`src/rtl/row_drain.sv`:
```
// row_drain: buffers wide result rows and drains them one word per handshake.
//
// Purpose
//   Sits directly after the PE result write stage. Each row_we strobe
//   delivers one full row of ARRAY_SIZE words plus a small tag. Up to
//   ROW_DEPTH rows are held in a circular buffer. The head row is then
//   serialized word by word onto a valid/ready stream for the host/DMA.
//
// Parameters
//   ARRAY_SIZE : words per row (power of 2, >= 2)
//   DATA_WIDTH : bits per word
//   ROW_DEPTH  : row buffer entries (power of 2, >= 2)
//
// Ports
//   clk, srst      : clock and synchronous active-high reset
//   row_we         : row write strobe
//   row_wdata      : row payload, word i = [i*DATA_WIDTH +: DATA_WIDTH]
//   row_waddr      : row tag, stored with the row
//   row_full       : buffer holds ROW_DEPTH rows
//   out_valid      : out_* carry a valid word
//   out_ready      : consumer accepts the word
//   out_data       : current word
//   out_idx        : word index within the row
//   out_tag        : tag of the row being drained
//   out_last       : current word is the last of its row
//   out_parity     : XOR-reduce of out_data (ROW_DRAIN_PARITY_EN only)
//   overflow       : sticky flag, a row write was dropped
//   busy           : buffer non-empty
//
// Build option
//   ROW_DRAIN_PARITY_EN : adds per-word parity storage and out_parity.

module row_drain #(
    parameter int ARRAY_SIZE = 32,
    parameter int DATA_WIDTH = 32,
    parameter int ROW_DEPTH  = 2
) (
    input  logic                             clk,
    input  logic                             srst,
    input  logic                             row_we,
    input  logic [ARRAY_SIZE*DATA_WIDTH-1:0] row_wdata,
    input  logic [$clog2(ARRAY_SIZE)-1:0]    row_waddr,
    output logic                             row_full,
    output logic                             out_valid,
    input  logic                             out_ready,
    output logic [DATA_WIDTH-1:0]            out_data,
    output logic [$clog2(ARRAY_SIZE)-1:0]    out_idx,
    output logic [$clog2(ARRAY_SIZE)-1:0]    out_tag,
    output logic                             out_last,
`ifdef ROW_DRAIN_PARITY_EN
    output logic                             out_parity,
`endif
    output logic                             overflow,
    output logic                             busy
);

    localparam int IW = $clog2(ARRAY_SIZE);
    localparam int PW = $clog2(ROW_DEPTH);
    localparam int CW = PW + 1;
    localparam int RW = ARRAY_SIZE * DATA_WIDTH;

    typedef enum logic {
        S_IDLE,
        S_DRAIN
    } state_e;

    // ------------------------------------------------------------------
    // State
    // ------------------------------------------------------------------
    state_e          state_q, state_d;
    logic [PW-1:0]   wr_ptr_q, wr_ptr_d;
    logic [PW-1:0]   rd_ptr_q, rd_ptr_d;
    logic [CW-1:0]   count_q, count_d;
    logic [IW-1:0]   word_cnt_q, word_cnt_d;
    logic            overflow_q, overflow_d;

    // Row storage: deliberately not reset, the pointers define validity.
    logic [RW-1:0]   row_mem_q [ROW_DEPTH];
    logic [IW-1:0]   tag_mem_q [ROW_DEPTH];

`ifdef ROW_DRAIN_PARITY_EN
    logic [ARRAY_SIZE-1:0] par_mem_q [ROW_DEPTH];
    logic [ARRAY_SIZE-1:0] wr_par;
    logic                  head_par;
`endif

    // ------------------------------------------------------------------
    // Handshake and buffer events
    // ------------------------------------------------------------------
    logic            draining;
    logic            full;
    logic            last_word;
    logic            xfer;
    logic            pop;
    logic            accept;

    always_comb begin
        draining  = (state_q == S_DRAIN);
        full      = (count_q == CW'(ROW_DEPTH));
        last_word = (word_cnt_q == IW'(ARRAY_SIZE - 1));
        xfer      = draining & out_ready;
        pop       = xfer & last_word;
        // A write into a full buffer still lands when the head row is
        // leaving on this very edge: its slot is the one wr_ptr points at.
        accept    = row_we & (~full | pop);
    end

    // ------------------------------------------------------------------
    // Drain FSM: next state
    // ------------------------------------------------------------------
    always_comb begin
        state_d = state_q;
        unique case (state_q)
            S_IDLE: begin
                if (accept) begin
                    state_d = S_DRAIN;
                end
            end
            S_DRAIN: begin
                if (pop && !accept && (count_q == CW'(1))) begin
                    state_d = S_IDLE;
                end
            end
            default: state_d = S_IDLE;
        endcase
    end

    // ------------------------------------------------------------------
    // Pointer, counter and flag next state
    // ------------------------------------------------------------------
    always_comb begin
        wr_ptr_d   = wr_ptr_q;
        rd_ptr_d   = rd_ptr_q;
        count_d    = count_q;
        word_cnt_d = word_cnt_q;
        overflow_d = overflow_q;

        if (accept) begin
            wr_ptr_d = wr_ptr_q + PW'(1);
        end

        // word_cnt wraps to 0 on its own after the last word since
        // ARRAY_SIZE is a power of two.
        if (xfer) begin
            word_cnt_d = word_cnt_q + IW'(1);
        end

        if (pop) begin
            rd_ptr_d = rd_ptr_q + PW'(1);
        end

        unique case ({accept, pop})
            2'b10:   count_d = count_q + CW'(1);
            2'b01:   count_d = count_q - CW'(1);
            default: count_d = count_q;
        endcase

        if (row_we && !accept) begin
            overflow_d = 1'b1;
        end
    end

    // ------------------------------------------------------------------
    // Control registers
    // ------------------------------------------------------------------
    always_ff @(posedge clk) begin
        if (srst) begin
            state_q    <= S_IDLE;
            wr_ptr_q   <= '0;
            rd_ptr_q   <= '0;
            count_q    <= '0;
            word_cnt_q <= '0;
            overflow_q <= 1'b0;
        end else begin
            state_q    <= state_d;
            wr_ptr_q   <= wr_ptr_d;
            rd_ptr_q   <= rd_ptr_d;
            count_q    <= count_d;
            word_cnt_q <= word_cnt_d;
            overflow_q <= overflow_d;
        end
    end

    // ------------------------------------------------------------------
    // Row storage
    // ------------------------------------------------------------------
`ifdef ROW_DRAIN_PARITY_EN
    // Parity is taken once at accept time so the read side only muxes.
    always_comb begin
        wr_par = '0;
        for (int i = 0; i < ARRAY_SIZE; i++) begin
            wr_par[i] = ^row_wdata[i*DATA_WIDTH +: DATA_WIDTH];
        end
    end
`endif

    always_ff @(posedge clk) begin
        if (accept && !srst) begin
            row_mem_q[wr_ptr_q] <= row_wdata;
            tag_mem_q[wr_ptr_q] <= row_waddr;
`ifdef ROW_DRAIN_PARITY_EN
            par_mem_q[wr_ptr_q] <= wr_par;
`endif
        end
    end

    // ------------------------------------------------------------------
    // Read side: select the current word of the head row
    // ------------------------------------------------------------------
    logic [RW-1:0]         head_row;
    logic [DATA_WIDTH-1:0] head_word;

    always_comb begin
        head_row  = row_mem_q[rd_ptr_q];
        head_word = '0;
        for (int i = 0; i < ARRAY_SIZE; i++) begin
            if (word_cnt_q == IW'(i)) begin
                head_word = head_row[i*DATA_WIDTH +: DATA_WIDTH];
            end
        end
    end

`ifdef ROW_DRAIN_PARITY_EN
    always_comb begin
        head_par = par_mem_q[rd_ptr_q][word_cnt_q];
    end
`endif

    // ------------------------------------------------------------------
    // Outputs: everything is registered state, so out_* hold by
    // themselves under back-pressure and are forced to 0 when idle.
    // ------------------------------------------------------------------
    always_comb begin
        out_valid = draining;
        out_data  = '0;
        out_idx   = '0;
        out_tag   = '0;
        out_last  = 1'b0;
        if (draining) begin
            out_data = head_word;
            out_idx  = word_cnt_q;
            out_tag  = tag_mem_q[rd_ptr_q];
            out_last = last_word;
        end
        row_full = full;
        busy     = (count_q != '0);
        overflow = overflow_q;
    end

`ifdef ROW_DRAIN_PARITY_EN
    always_comb begin
        out_parity = draining & head_par;
    end
`endif

endmodule

```
`config.mk`:
```
export PLATFORM = ihp-sg13g2
export DESIGN_NAME = row_drain
export DESIGN_NICKNAME = d
export VERILOG_FILES = /design/src/rtl/row_drain.sv
export SDC_FILE = /design/constraint.sdc
export NUM_CORES = 2
export LEC_CHECK = 0
export BUFFER_PORTS_ARGS = -buffer_cell sg13g2_buf_2
export CORE_ASPECT_RATIO = 0.5
export CORE_MARGIN = 35
export CORE_UTILIZATION = 45
export DETAILED_ROUTE_END_ITERATION = 16
export PLACE_DENSITY = 0.68
export SETUP_SLACK_MARGIN = 0.4
export SYNTH_ARGS = -nofsm -noshare
export SYNTH_HDL_FRONTEND = slang
export SYNTH_SLANG_ARGS = --single-unit
```
`constraint.sdc`:
```
create_clock -name clk -period 1.9 [get_ports clk]
set_clock_uncertainty 0.1 [all_clocks]
set_input_delay 0.19 -clock clk [delete_from_list [all_inputs] [get_ports clk]]
set_output_delay 0.19 -clock clk [all_outputs]
set_load 0.1 [all_outputs]
```
`ihp-sg13g2_excerpts/config.mk`:
```
# From ihp-sg13g2/config.mk (excerpt)
# The design's config.mk overrides what is set with ?=.
export DONT_USE_CELLS += \
sg13g2_lgcp_1 \
sg13g2_sighold \
sg13g2_slgcp_1 \
sg13g2_dfrbp_2
export MIN_ROUTING_LAYER    ?= Metal2
export MAX_ROUTING_LAYER    ?= Metal5
```
`ihp-sg13g2_excerpts/tech.lef`:
```
# From ihp-sg13g2/lef/sg13g2_tech.lef (excerpt)
LAYER Metal1
  TYPE ROUTING ;
  DIRECTION HORIZONTAL ;
  PITCH 0.42 ;
  WIDTH 0.16 ;
END Metal1
LAYER Metal2
  TYPE ROUTING ;
  DIRECTION VERTICAL ;
  PITCH 0.48 ;
  WIDTH 0.20 ;
END Metal2
LAYER Metal3
  TYPE ROUTING ;
  DIRECTION HORIZONTAL ;
  PITCH 0.42 ;
  WIDTH 0.20 ;
END Metal3
LAYER Metal4
  TYPE ROUTING ;
  DIRECTION VERTICAL ;
  PITCH 0.48 ;
  WIDTH 0.20 ;
END Metal4
LAYER Metal5
  TYPE ROUTING ;
  DIRECTION HORIZONTAL ;
  PITCH 0.42 ;
  WIDTH 0.20 ;
END Metal5
# From ihp-sg13g2/lef/sg13g2_stdcell.lef (excerpt)
SITE CoreSite
  CLASS CORE ;
  SIZE 0.48 BY 3.78 ;
END CoreSite
```
`ihp-sg13g2_excerpts/setRC.tcl`:
```
# From ihp-sg13g2/setRC.tcl (excerpt)
# Resistance in kohm and capacitance in pF, per um of wire. Final timing uses extracted values instead.
set_layer_rc -layer Metal2 -resistance 2.53519E-03 -capacitance 1.69121E-04
set_layer_rc -layer Metal3 -resistance 1.54329E-03 -capacitance 1.82832E-04
set_layer_rc -layer Metal4 -resistance 6.31424E-04 -capacitance 1.66454E-04
set_layer_rc -layer Metal5 -resistance 6.84051E-04 -capacitance 8.57431E-05
set_wire_rc -signal -resistance 2.07259E-03 -capacitance 1.73072E-04
set_wire_rc -clock -resistance 2.48603E-03 -capacitance 1.44812E-04
```
`ihp-sg13g2_excerpts/cells.lib`:
```
/* Excerpt of the cell library that the flow read, with its values unchanged. It holds, for a
   selection of cell families, the type with the most total area after synthesis. Some cells of the
   worst setup path after synthesis are included. Delay tables are given for some arcs of that path.
   Where several tables fit an arc's edges, the slowest sets its delay; tables that set no delay on
   this path are left out. Everything else is left out. */
/* ihp-sg13g2/lib/sg13g2_stdcell_typ_1p20V_25C.lib */
library (sg13g2_stdcell_typ_1p20V_25C) {
  delay_model : table_lookup;
  capacitive_load_unit (1,pf);
  leakage_power_unit : "1pW";
  time_unit : "1ns";
  voltage_unit : "1V";
  nom_temperature : 25;
  nom_voltage : 1.2;
  operating_conditions (sg13g2_stdcell_typ_1p20V_25C) {
    process : 1;
    temperature : 25;
    voltage : 1.2;
  }
  lu_table_template (TIMING_DELAY_7x7ds1) {
    variable_1 : input_net_transition;
    variable_2 : total_output_net_capacitance;
  }
  cell (sg13g2_a22oi_1) {
    area : 10.8486;
    cell_leakage_power : 138.865;
    pin (Y) {
      direction : "output";
      function : "!((A1*A2)+(B1*B2))";
    }
    pin (A1) {
      direction : "input";
      capacitance : 0.00310361;
      rise_capacitance : 0.00308057;
      fall_capacitance : 0.00312665;
    }
    pin (A2) {
      direction : "input";
      capacitance : 0.00309569;
      rise_capacitance : 0.00314706;
      fall_capacitance : 0.00304433;
    }
    pin (B1) {
      direction : "input";
      capacitance : 0.00303787;
      rise_capacitance : 0.00317505;
      fall_capacitance : 0.0029007;
    }
    pin (B2) {
      direction : "input";
      capacitance : 0.00301539;
      rise_capacitance : 0.00307879;
      fall_capacitance : 0.002952;
    }
  }
  cell (sg13g2_buf_16) {
    area : 45.36;
    cell_leakage_power : 1385.39;
    pin (X) {
      direction : "output";
      function : "A";
    }
    pin (A) {
      direction : "input";
      capacitance : 0.0170499;
      rise_capacitance : 0.0173358;
      fall_capacitance : 0.016764;
    }
  }
  cell (sg13g2_buf_4) {
    area : 14.5152;
    pin (X) {
      direction : "output";
      function : "A";
      timing () {
        related_pin : "A";
        timing_sense : positive_unate;
        timing_type : combinational;
        cell_rise (TIMING_DELAY_7x7ds1) {
          index_1 ("0.0186, 0.0966, 0.174, 0.3294, 0.6408, 1.263, 2.5074");
          index_2 ("0.001, 0.0936, 0.156, 0.2592, 0.432, 0.72, 1.2");
          values ( \
            "0.0708627, 0.146472, 0.190494, 0.262318, 0.382614, 0.582578, 0.915767", \
            "0.112562, 0.189354, 0.233147, 0.305124, 0.425221, 0.625319, 0.958699", \
            "0.142069, 0.221334, 0.264958, 0.336668, 0.456993, 0.657009, 0.989728", \
            "0.186016, 0.270647, 0.313167, 0.384914, 0.504516, 0.704125, 1.03711", \
            "0.250398, 0.343617, 0.387176, 0.458528, 0.576566, 0.774763, 1.10751", \
            "0.343592, 0.452729, 0.497676, 0.567669, 0.685707, 0.882699, 1.21466", \
            "0.476174, 0.609273, 0.659483, 0.731131, 0.84833, 1.04444, 1.3752" \
          );
        }
      }
    }
    pin (A) {
      direction : "input";
      capacitance : 0.00370215;
      rise_capacitance : 0.0038592;
      fall_capacitance : 0.00354511;
    }
  }
  cell (sg13g2_dfrbpq_1) {
    area : 48.9888;
    cell_leakage_power : 510.516;
    pin (Q) {
      direction : "output";
      function : "IQ";
    }
    pin (CLK) {
      direction : "input";
      capacitance : 0.00276968;
      rise_capacitance : 0.00296935;
      fall_capacitance : 0.00253673;
    }
    pin (D) {
      direction : "input";
      capacitance : 0.00141962;
      rise_capacitance : 0.00140953;
      fall_capacitance : 0.00142972;
    }
    pin (RESET_B) {
      direction : "input";
      capacitance : 0.00508666;
      rise_capacitance : 0.00509659;
      fall_capacitance : 0.00507838;
    }
    ff (IQ,IQN) {
      clear : "RESET_B'";
      clocked_on : "CLK";
      next_state : "D";
    }
  }
  cell (sg13g2_mux2_1) {
    area : 18.144;
    cell_leakage_power : 246.339;
    pin (X) {
      direction : "output";
      function : "(!S*A0)+(S*A1)";
      timing () {
        related_pin : "S";
        timing_sense : negative_unate;
        timing_type : combinational;
        when : "(A0 * !A1)";
        cell_fall (TIMING_DELAY_7x7ds1) {
          index_1 ("0.0186, 0.0966, 0.174, 0.3294, 0.6408, 1.263, 2.5074");
          index_2 ("0.001, 0.0234, 0.039, 0.0648, 0.108, 0.18, 0.3");
          values ( \
            "0.138607, 0.204684, 0.240811, 0.299048, 0.395457, 0.555442, 0.821987", \
            "0.171992, 0.237997, 0.274246, 0.332492, 0.428918, 0.58914, 0.855724", \
            "0.193266, 0.259153, 0.295551, 0.353757, 0.450214, 0.610351, 0.876965", \
            "0.223782, 0.289763, 0.326061, 0.384371, 0.480781, 0.640974, 0.90745", \
            "0.268417, 0.334422, 0.370815, 0.429111, 0.525507, 0.685743, 0.952196", \
            "0.330238, 0.396961, 0.433315, 0.491585, 0.588106, 0.748273, 1.01484", \
            "0.412935, 0.481315, 0.517845, 0.576458, 0.672935, 0.833431, 1.0999" \
          );
        }
      }
    }
    pin (A0) {
      direction : "input";
      capacitance : 0.00278055;
      rise_capacitance : 0.00282301;
      fall_capacitance : 0.00273808;
    }
    pin (A1) {
      direction : "input";
      capacitance : 0.00288461;
      rise_capacitance : 0.0029269;
      fall_capacitance : 0.00284232;
    }
    pin (S) {
      direction : "input";
      capacitance : 0.00505031;
      rise_capacitance : 0.00509659;
      fall_capacitance : 0.00500403;
    }
  }
}
```
## Word-level counts from Yosys, hierarchy flattened

Memory sizes are Yosys's and may differ from the RTL's. A register that Yosys moved wholly into a read port is not among the register bits.
Index checks and enable logic that the tools add are counted.

| word-level totals | value |
|---|---|
| flip-flop bits (word level) | 11 |
| bits in writable memories | 2058 |
| logic and storage cells | 109 |
| memories kept | 2 |

| cells by class | value |
|---|---|
| add/sub/neg operators | 5 |
| equal/unequal tests | 35 |
| mux-type cells | 46 |
| bitwise gates (word level) | 6 |
| reduce and logical (&&, ||, !) cells | 9 |

Memories:

| name | words | width | rd ports | clocked after memory_dff | wr ports | RTL line | text |
|---|---|---|---|---|---|---|---|
| row_mem_q | 2 | 1024 | 1 | 1 | 1 | 78 | `logic [RW-1:0] row_mem_q [ROW_DEPTH];` |
| tag_mem_q | 2 | 5 | 1 | 1 | 1 | 79 | `logic [IW-1:0] tag_mem_q [ROW_DEPTH];` |

Operators with widths:

| kind | count |
|---|---|
| $mux W32 | 33 |
| $eq A5 B5 Y1 const B | 16 |
| $eq A5 B4 Y1 const B | 8 |
| $eq A5 B3 Y1 const B | 4 |
| $eq A5 B2 Y1 const B | 2 |
| $mux W5 | 2 |
| $mux W1 | 9 |
| $add A5 B1 Y5 const B | 1 |
| $eq A5 B1 Y1 const B | 1 |
| $logic_not A5 Y1 | 1 |
| $eq A2 B1 Y1 const B | 2 |
| $eq A2 B2 Y1 const B | 2 |
| $logic_and A1 B1 Y1 | 4 |
| $pmux W2 S2 | 1 |
| $reduce_bool A2 Y1 | 2 |
| $and A1 B1 Y1 | 3 |
| $add A1 B1 Y1 const B | 2 |
| $add A2 B1 Y2 const B | 1 |
| $logic_not A1 Y1 | 2 |
| $not A1 Y1 | 2 |
| $pmux W1 S2 | 1 |
| $sub A2 B1 Y2 const B | 1 |
| $or A1 B1 Y1 | 1 |

## Logic depth before layout (Yosys ltp)

| logic depth | value |
|---|---|
| word-level depth | 34 |
| mapped depth | 14 |

## Least setup slack after synthesis

No wires, ideal clock.

| timing | value |
|---|---|
| path kind | register to register |
| start point | reg count_q[1] |
| end point | mem row_mem_q[1][314] in the netlist's numbering |
| setup time | 0.122 ns |
| arrival time | 1.904 ns |
| required time | 1.678 ns |
| slack | -0.225 ns |
| stages on the path, launching flop included | 12 |
| path buffers | 6 |
| cell sequence | dfrbpq_1 > buf_1 > nor2b_1 > a21o_1 > buf_4 > nor2_2 > nand2_2 > buf_8 > buf_16 > buf_16 > buf_16 > mux2_1 |

| on the way | value |
|---|---|
| longest elaborated chain between the ends | 7 |

Ends and longest elaborated chain:

| item | RTL line | text |
|---|---|---|
| start, declared | 73 | `logic [CW-1:0] count_q, count_d;` |
| start signal, assigned | 178 | `count_q <= count_d;` |
| $eq A2 B2 Y1 | 99 | `full = (count_q == CW'(ROW_DEPTH));` |
| via row_full | 43 | `output logic row_full,` |
| $not A1 Y1 | 105 | `accept = row_we & (~full \| pop);` |
| $or A1 B1 Y1 | 105 |  |
| $and A1 B1 Y1 | 105 |  |
| $logic_and A1 B1 Y1 | 198 | `if (accept && !srst) begin` |
| $mux W1 | 198 |  |
| $mux W1 (not written as such) | 199 | `row_mem_q[wr_ptr_q] <= row_wdata;` |
| end, declared | 78 |  |

The timed path passes the listed nets, and every way through them passes these cells.

## Worst setup path in the final report

| timing | value |
|---|---|
| start point | reg word_cnt_q[1] |
| end point | out out_data[4] |

| on the way | value |
|---|---|
| longest elaborated chain between the ends | 34 |
| elaborated cells on any way between the ends | 65 |

Ends and longest elaborated chain:

| item | RTL line | text |
|---|---|---|
| start, declared | 74 | `logic [IW-1:0] word_cnt_q, word_cnt_d;` |
| start signal, assigned | 179 | `word_cnt_q <= word_cnt_d;` |
| $logic_not A5 Y1 | 217 | `if (word_cnt_q == IW'(i)) begin` |
| $mux W32 (31 in a row) | 217 |  |
| $mux W32 * | 217 |  |
| $mux W32 * | 239 | `if (draining) begin` |
| end, declared | 46 | `output logic [DATA_WIDTH-1:0] out_data,` |

Mark *: on every way between the ends. The rest lies on a longest branch, timed or not.

## Use of the excerpt's cells after synthesis

Cells by type:

| cell type | count | area of all instances (um^2) |
|---|---|---|
| dfrbpq_1 | 2070 | 101406.8 |
| mux2_1 | 2684 | 48698.5 |
| buf_16 | 154 | 6985.4 |
| a22oi_1 | 636 | 6899.7 |
| buf_4 | 73 | 1059.6 |
| types not in the excerpt (30) | 923 | 10006.4 |
| total | 6540 | 175056.5 |

## Slew, load and delay along the worst setup path after synthesis

No wires, ideal clock.

| launch | value |
|---|---|
| path kind | register to register |
| launch clock arrival | 0.0000 ns |

Arcs:

| cell type | arc | transitions | input transition (ns) | fanout | load (pF) | cell delay (ns) | output arrival (ns) |
|---|---|---|---|---|---|---|---|
| dfrbpq_1 | CLK -> Q | rise -> rise | 0.0000 | 1 | 0.0023 | 0.1511 | 0.1511 |
| buf_1 | A -> X | rise -> rise | 0.0221 | 5 | 0.0149 | 0.0920 | 0.2432 |
| nor2b_1 | B_N -> Y | rise -> rise | 0.0701 | 4 | 0.1089 | 0.7176 | 0.9607 |
| a21o_1 | A1 -> X | rise -> rise | 0.8947 | 1 | 0.0039 | 0.2724 | 1.2331 |
| buf_4 | A -> X | rise -> rise | 0.0537 | 3 | 0.0167 | 0.1025 | 1.3356 |
| nor2_2 | B -> Y | rise -> fall | 0.0354 | 1 | 0.0055 | 0.0303 | 1.3659 |
| nand2_2 | B -> Y | fall -> rise | 0.0332 | 1 | 0.0087 | 0.0408 | 1.4067 |
| buf_8 | A -> X | rise -> rise | 0.0357 | 6 | 0.0647 | 0.0891 | 1.4958 |
| buf_16 | A -> X | rise -> rise | 0.0458 | 7 | 0.1214 | 0.0930 | 1.5889 |
| buf_16 | A -> X | rise -> rise | 0.0447 | 7 | 0.1214 | 0.0925 | 1.6814 |
| buf_16 | A -> X | rise -> rise | 0.0447 | 10 | 0.0510 | 0.0785 | 1.7599 |
| mux2_1 | S -> X | rise -> fall | 0.0277 | 1 | 0.0014 | 0.1438 | 1.9037 |

| at the end point | value |
|---|---|
| arrival time | 1.9037 ns |
| required time | 1.6783 ns |
| slack | -0.2254 ns |

==> flow_summary.toml <==
[detailed_routing]
wl_metal3_um = 210000
viasPerCell = 6.02
drc = 0
num_vias = 72080
drt_pass1_iterations = 5
wirelength_um = 517000
wl_metal4_um = 29000
wire_per_inst_um = 43.2
drt-metal2-wl_um = 278000
drtAntennaViolNets = 0
drt_iter0_markers = 5262

[outcome]
status = "finished, violations left"
violations = "setup timing"

[setup_path]
crit_fanout = 7
cp-start-kind = "flip-flop"
timing.rr.start = "word_cnt_q[1]$_SDFFE_PP0P_"
crit_start = "word_cnt_q[1]$_SDFFE_PP0P_"
r2r_setup_slack_ps = -280
reg2reg_depth = 16
r2r-end = "row_mem_q[0][923]$_DFFE_PP_"
critPathCaptureType = "output pin"
endpoint = "out_data[4]"
crit_required_ps = 1610
path_class = "reg2out"
arrival_ps = 2270

[power_and_ir_drop]
p_sw_w = 0.0257
p_clk_frac = 0.289
power_frac_comb = 0.133
peakVddDrop_v = 0.0195
p_int_w = 0.116
p_seq_frac = 0.578
p_leak_nw = 11000
power_density_nw_per_um2 = 563
p_sw_frac = 0.181

[timing]
drv_fanout = 0
finalCritPeriodShare = 1.35
post-route-min-period_ps = 2560
hold_viol_final = 0
fin_hold_ws_ps = 214
setup_violations = 2065
worstMarginPinSlew_ps = 378
setup_slack_ps = -658
drv_slew = 0
maxSlewHeadroom = 0.849
tns_ps = -277650
rsz0062_at_grt = "true"
timing.fmax_ghz = 0.391

[synth]
yosysTopAreaCellShare = 0.579
seq_area_frac_synth = 0.579
netlist_area_sq_um = 175000
synth_area_leaders = "dfrbpq_1, mux2_1, buf_16, a22oi_1, buf_8"
netlist_instances = 6540
yosysUniqueCellTypes = 35
synthFlopType = "dfrbpq_1"
yosys.area.top_type = "dfrbpq_1"
synth.ff_latch_count = 2070
avgSynthCellArea_sq_um = 26.8
ys_warn_count = 1

[clock_tree]
cts_root_buffer = "buf_16"
path_clk_slew_ps = 20
htree_levels = 6
clkLatencyLatePin_ps = 430
cts.sinks = 2070
cts_tree = "built"
cts_made_buffers = 332
cts.path.max_buffers = 4

[floorplanning]
rows = 115
initial_core_util = 0.457
fp.dieH_um = 511
core_sq_um = 383000
fp.dieArea_sq_um = 487000
die_w_um = 952
tap_cells = 0
io_pins = 1080

[place]
place_congestion = 0.522
port_buffers = 1079
dp_hpwl_um = 401000

[global_routing]
overflow = 0
grt_pass1_vias = 74781
grt.total_usage = 0.128
grt_pass1_wl_um = 690000
grt_max_degree = 9
antenna_found_initial = 47

[min_path]
holdPathStages = 1
hold_path.class = "reg2reg"

[finish]
drive_gt1_frac = 0.218
nets = 12978
synthToLayoutAreaGrowth_pct = 44.0

[run]
cap_violations = 0
[logic make-up (layout without fill, tap and decap cells)]
group	Yosys count	count (layout)	synth area share
mux	2685	2685	0.278
flops	2070	2070	0.579
compound gates	795	795	0.0483
buf+inv	537	3893	0.0690
simple gates	444	444	0.0243
xor+xnor	8	8	0.000663
other cells	1	2088	0.0000415
[registers in the layout, indices dropped and copies added, names as in the netlist, named ones only]
register	cells
tag_mem_q	10
rd_ptr_q	1
word_cnt_q	5
wr_ptr_q	1
count_q	2
row_mem_q	2048
out_valid	1
overflow	1
[critical path: stages, from the launching register on]
cell and delay [ps]:
dfrbpq_2 240, buf_2 110, nand2b_1 80, buf_8 90, buf_8 70, nor3_2 40, buf_8 100, buf_8 80
buf_16 70, buf_16 70, a22oi_1 130, and4_1 180, nand4_1 130, o21ai_1 80, buf_4 140, a21oi_2 90
buf_16 110
[worst min-delay path by stage]
stage / start / to / slack, ps
5_1_grt: row_waddr[3] / tag_mem_q[0][3]$_DFFE_PP_ / 80
3_5_place_dp: overflow$_SDFFE_PP0P_ / overflow$_SDFFE_PP0P_ / 200
6_report: row_mem_q[1][325]$_DFFE_PP_ / row_mem_q[1][325]$_DFFE_PP_ / 210
2_1_floorplan: row_mem_q[0][142]$_DFFE_PP_ / row_mem_q[0][142]$_DFFE_PP_ / 180
3_3_place_gp: overflow$_SDFFE_PP0P_ / overflow$_SDFFE_PP0P_ / 190
4_1_cts: row_wdata[649] / row_mem_q[0][649]$_DFFE_PP_ / 60
[area by class of cell]
cell class | count | area [sq um]
fill | 16171 | 131000
clock inverter | 1 | 7.26
sequential | 2070 | 101000
multi-input combinational | 3932 | 62200
inverter | 10 | 67.1
timing repair buffer | 3529 | 57300
clock buffer | 353 | 16000
tie | 2070 | 15000
antenna | 18 | 98.0
[timing repair]
action | CTS | global route
hold buffers | 1032 | 0
pin swaps | 165 | 137
setup buffers | 113 | 153
setup endpoints to repair | 2106 | 2109
resized for setup | 342 | 533
hold endpoints to repair | 2065 | 0
[metal layers]
layer | vias up | share of wire | GRT usage
Metal3 | 2589 | 0.41 | 0.193
Metal4 | 33 | 0.056 | 0.0113
Metal2 | 34606 | 0.54 | 0.320
Metal5 | - | 0.0013 | 0.000361
Metal1 | 34852 | - | -
[layout by cell type (no fill, tap or decap), drive strengths merged, types with 6 or more instances in the layout]
master and count:
o21ai 42, nand2 87, nand2b 8, mux2 2684, a21o 6, nand4 133, nand3 37, tiehi 2070
dfrbpq 2070, nor2b 10, buf 2850, nor3 33, nand3b 12, or2 14, nor2 63, a22oi 636
a221oi 18, antennanp 18, dlygate4sd3 1032, a21oi 93, and2 8, inv 11, and4 28
[metrics by stage]
step           std cells  power (W)  setup WS (ps)   util  instance area (sq um)
4_1_cts            11812      0.140           -860  0.636                 244000
2_1_floorplan       8609     0.0924           13.6      -                 190000
3_3_place_gp       10308     0.0973           -717  0.540                 207000
6_report           11983      0.142           -658  0.658                 252000
5_1_grt            11980      0.146           -971  0.658                 252000
3_5_place_dp       10313     0.0980           -897  0.540                 207000
[power groups by stage]
stage / Combinational, W / Sequential (W) / Clock (W)
2_1_floorplan: 0.0122 / 0.0802 / 0
3_3_place_gp: 0.0156 / 0.0818 / 0
3_5_place_dp: 0.0158 / 0.0822 / 0
4_1_cts: 0.0176 / 0.0818 / 0.0409
5_1_grt: 0.0201 / 0.0829 / 0.0426
6_report: 0.0189 / 0.0820 / 0.0411
[Yosys cell counts, types with 2 or more instances]
| library cell | number |
|---|---|
| buf_16 | 154 |
| nor3_2 | 2 |
| xnor2_1 | 4 |
| buf_1 | 73 |
| nand2b_1 | 8 |
| inv_1 | 10 |
| nand3b_1 | 12 |
| and4_1 | 28 |
| buf_2 | 131 |
| a221oi_1 | 18 |
| or2_1 | 14 |
| and3_1 | 4 |
| nand2_1 | 86 |
| nor4_1 | 5 |
| dfrbpq_1 | 2070 |
| buf_4 | 73 |
| xor2_1 | 4 |
| nor2_1 | 62 |
| mux2_1 | 2684 |
| nor3_1 | 31 |
| a21oi_1 | 93 |
| a22oi_1 | 636 |
| nand3_1 | 37 |
| nor2b_1 | 10 |
| buf_8 | 96 |
| o21ai_1 | 42 |
| and2_1 | 8 |
| nand4_1 | 133 |
| a21o_1 | 6 |
Note: power is estimated with default switching activity, not from simulation.
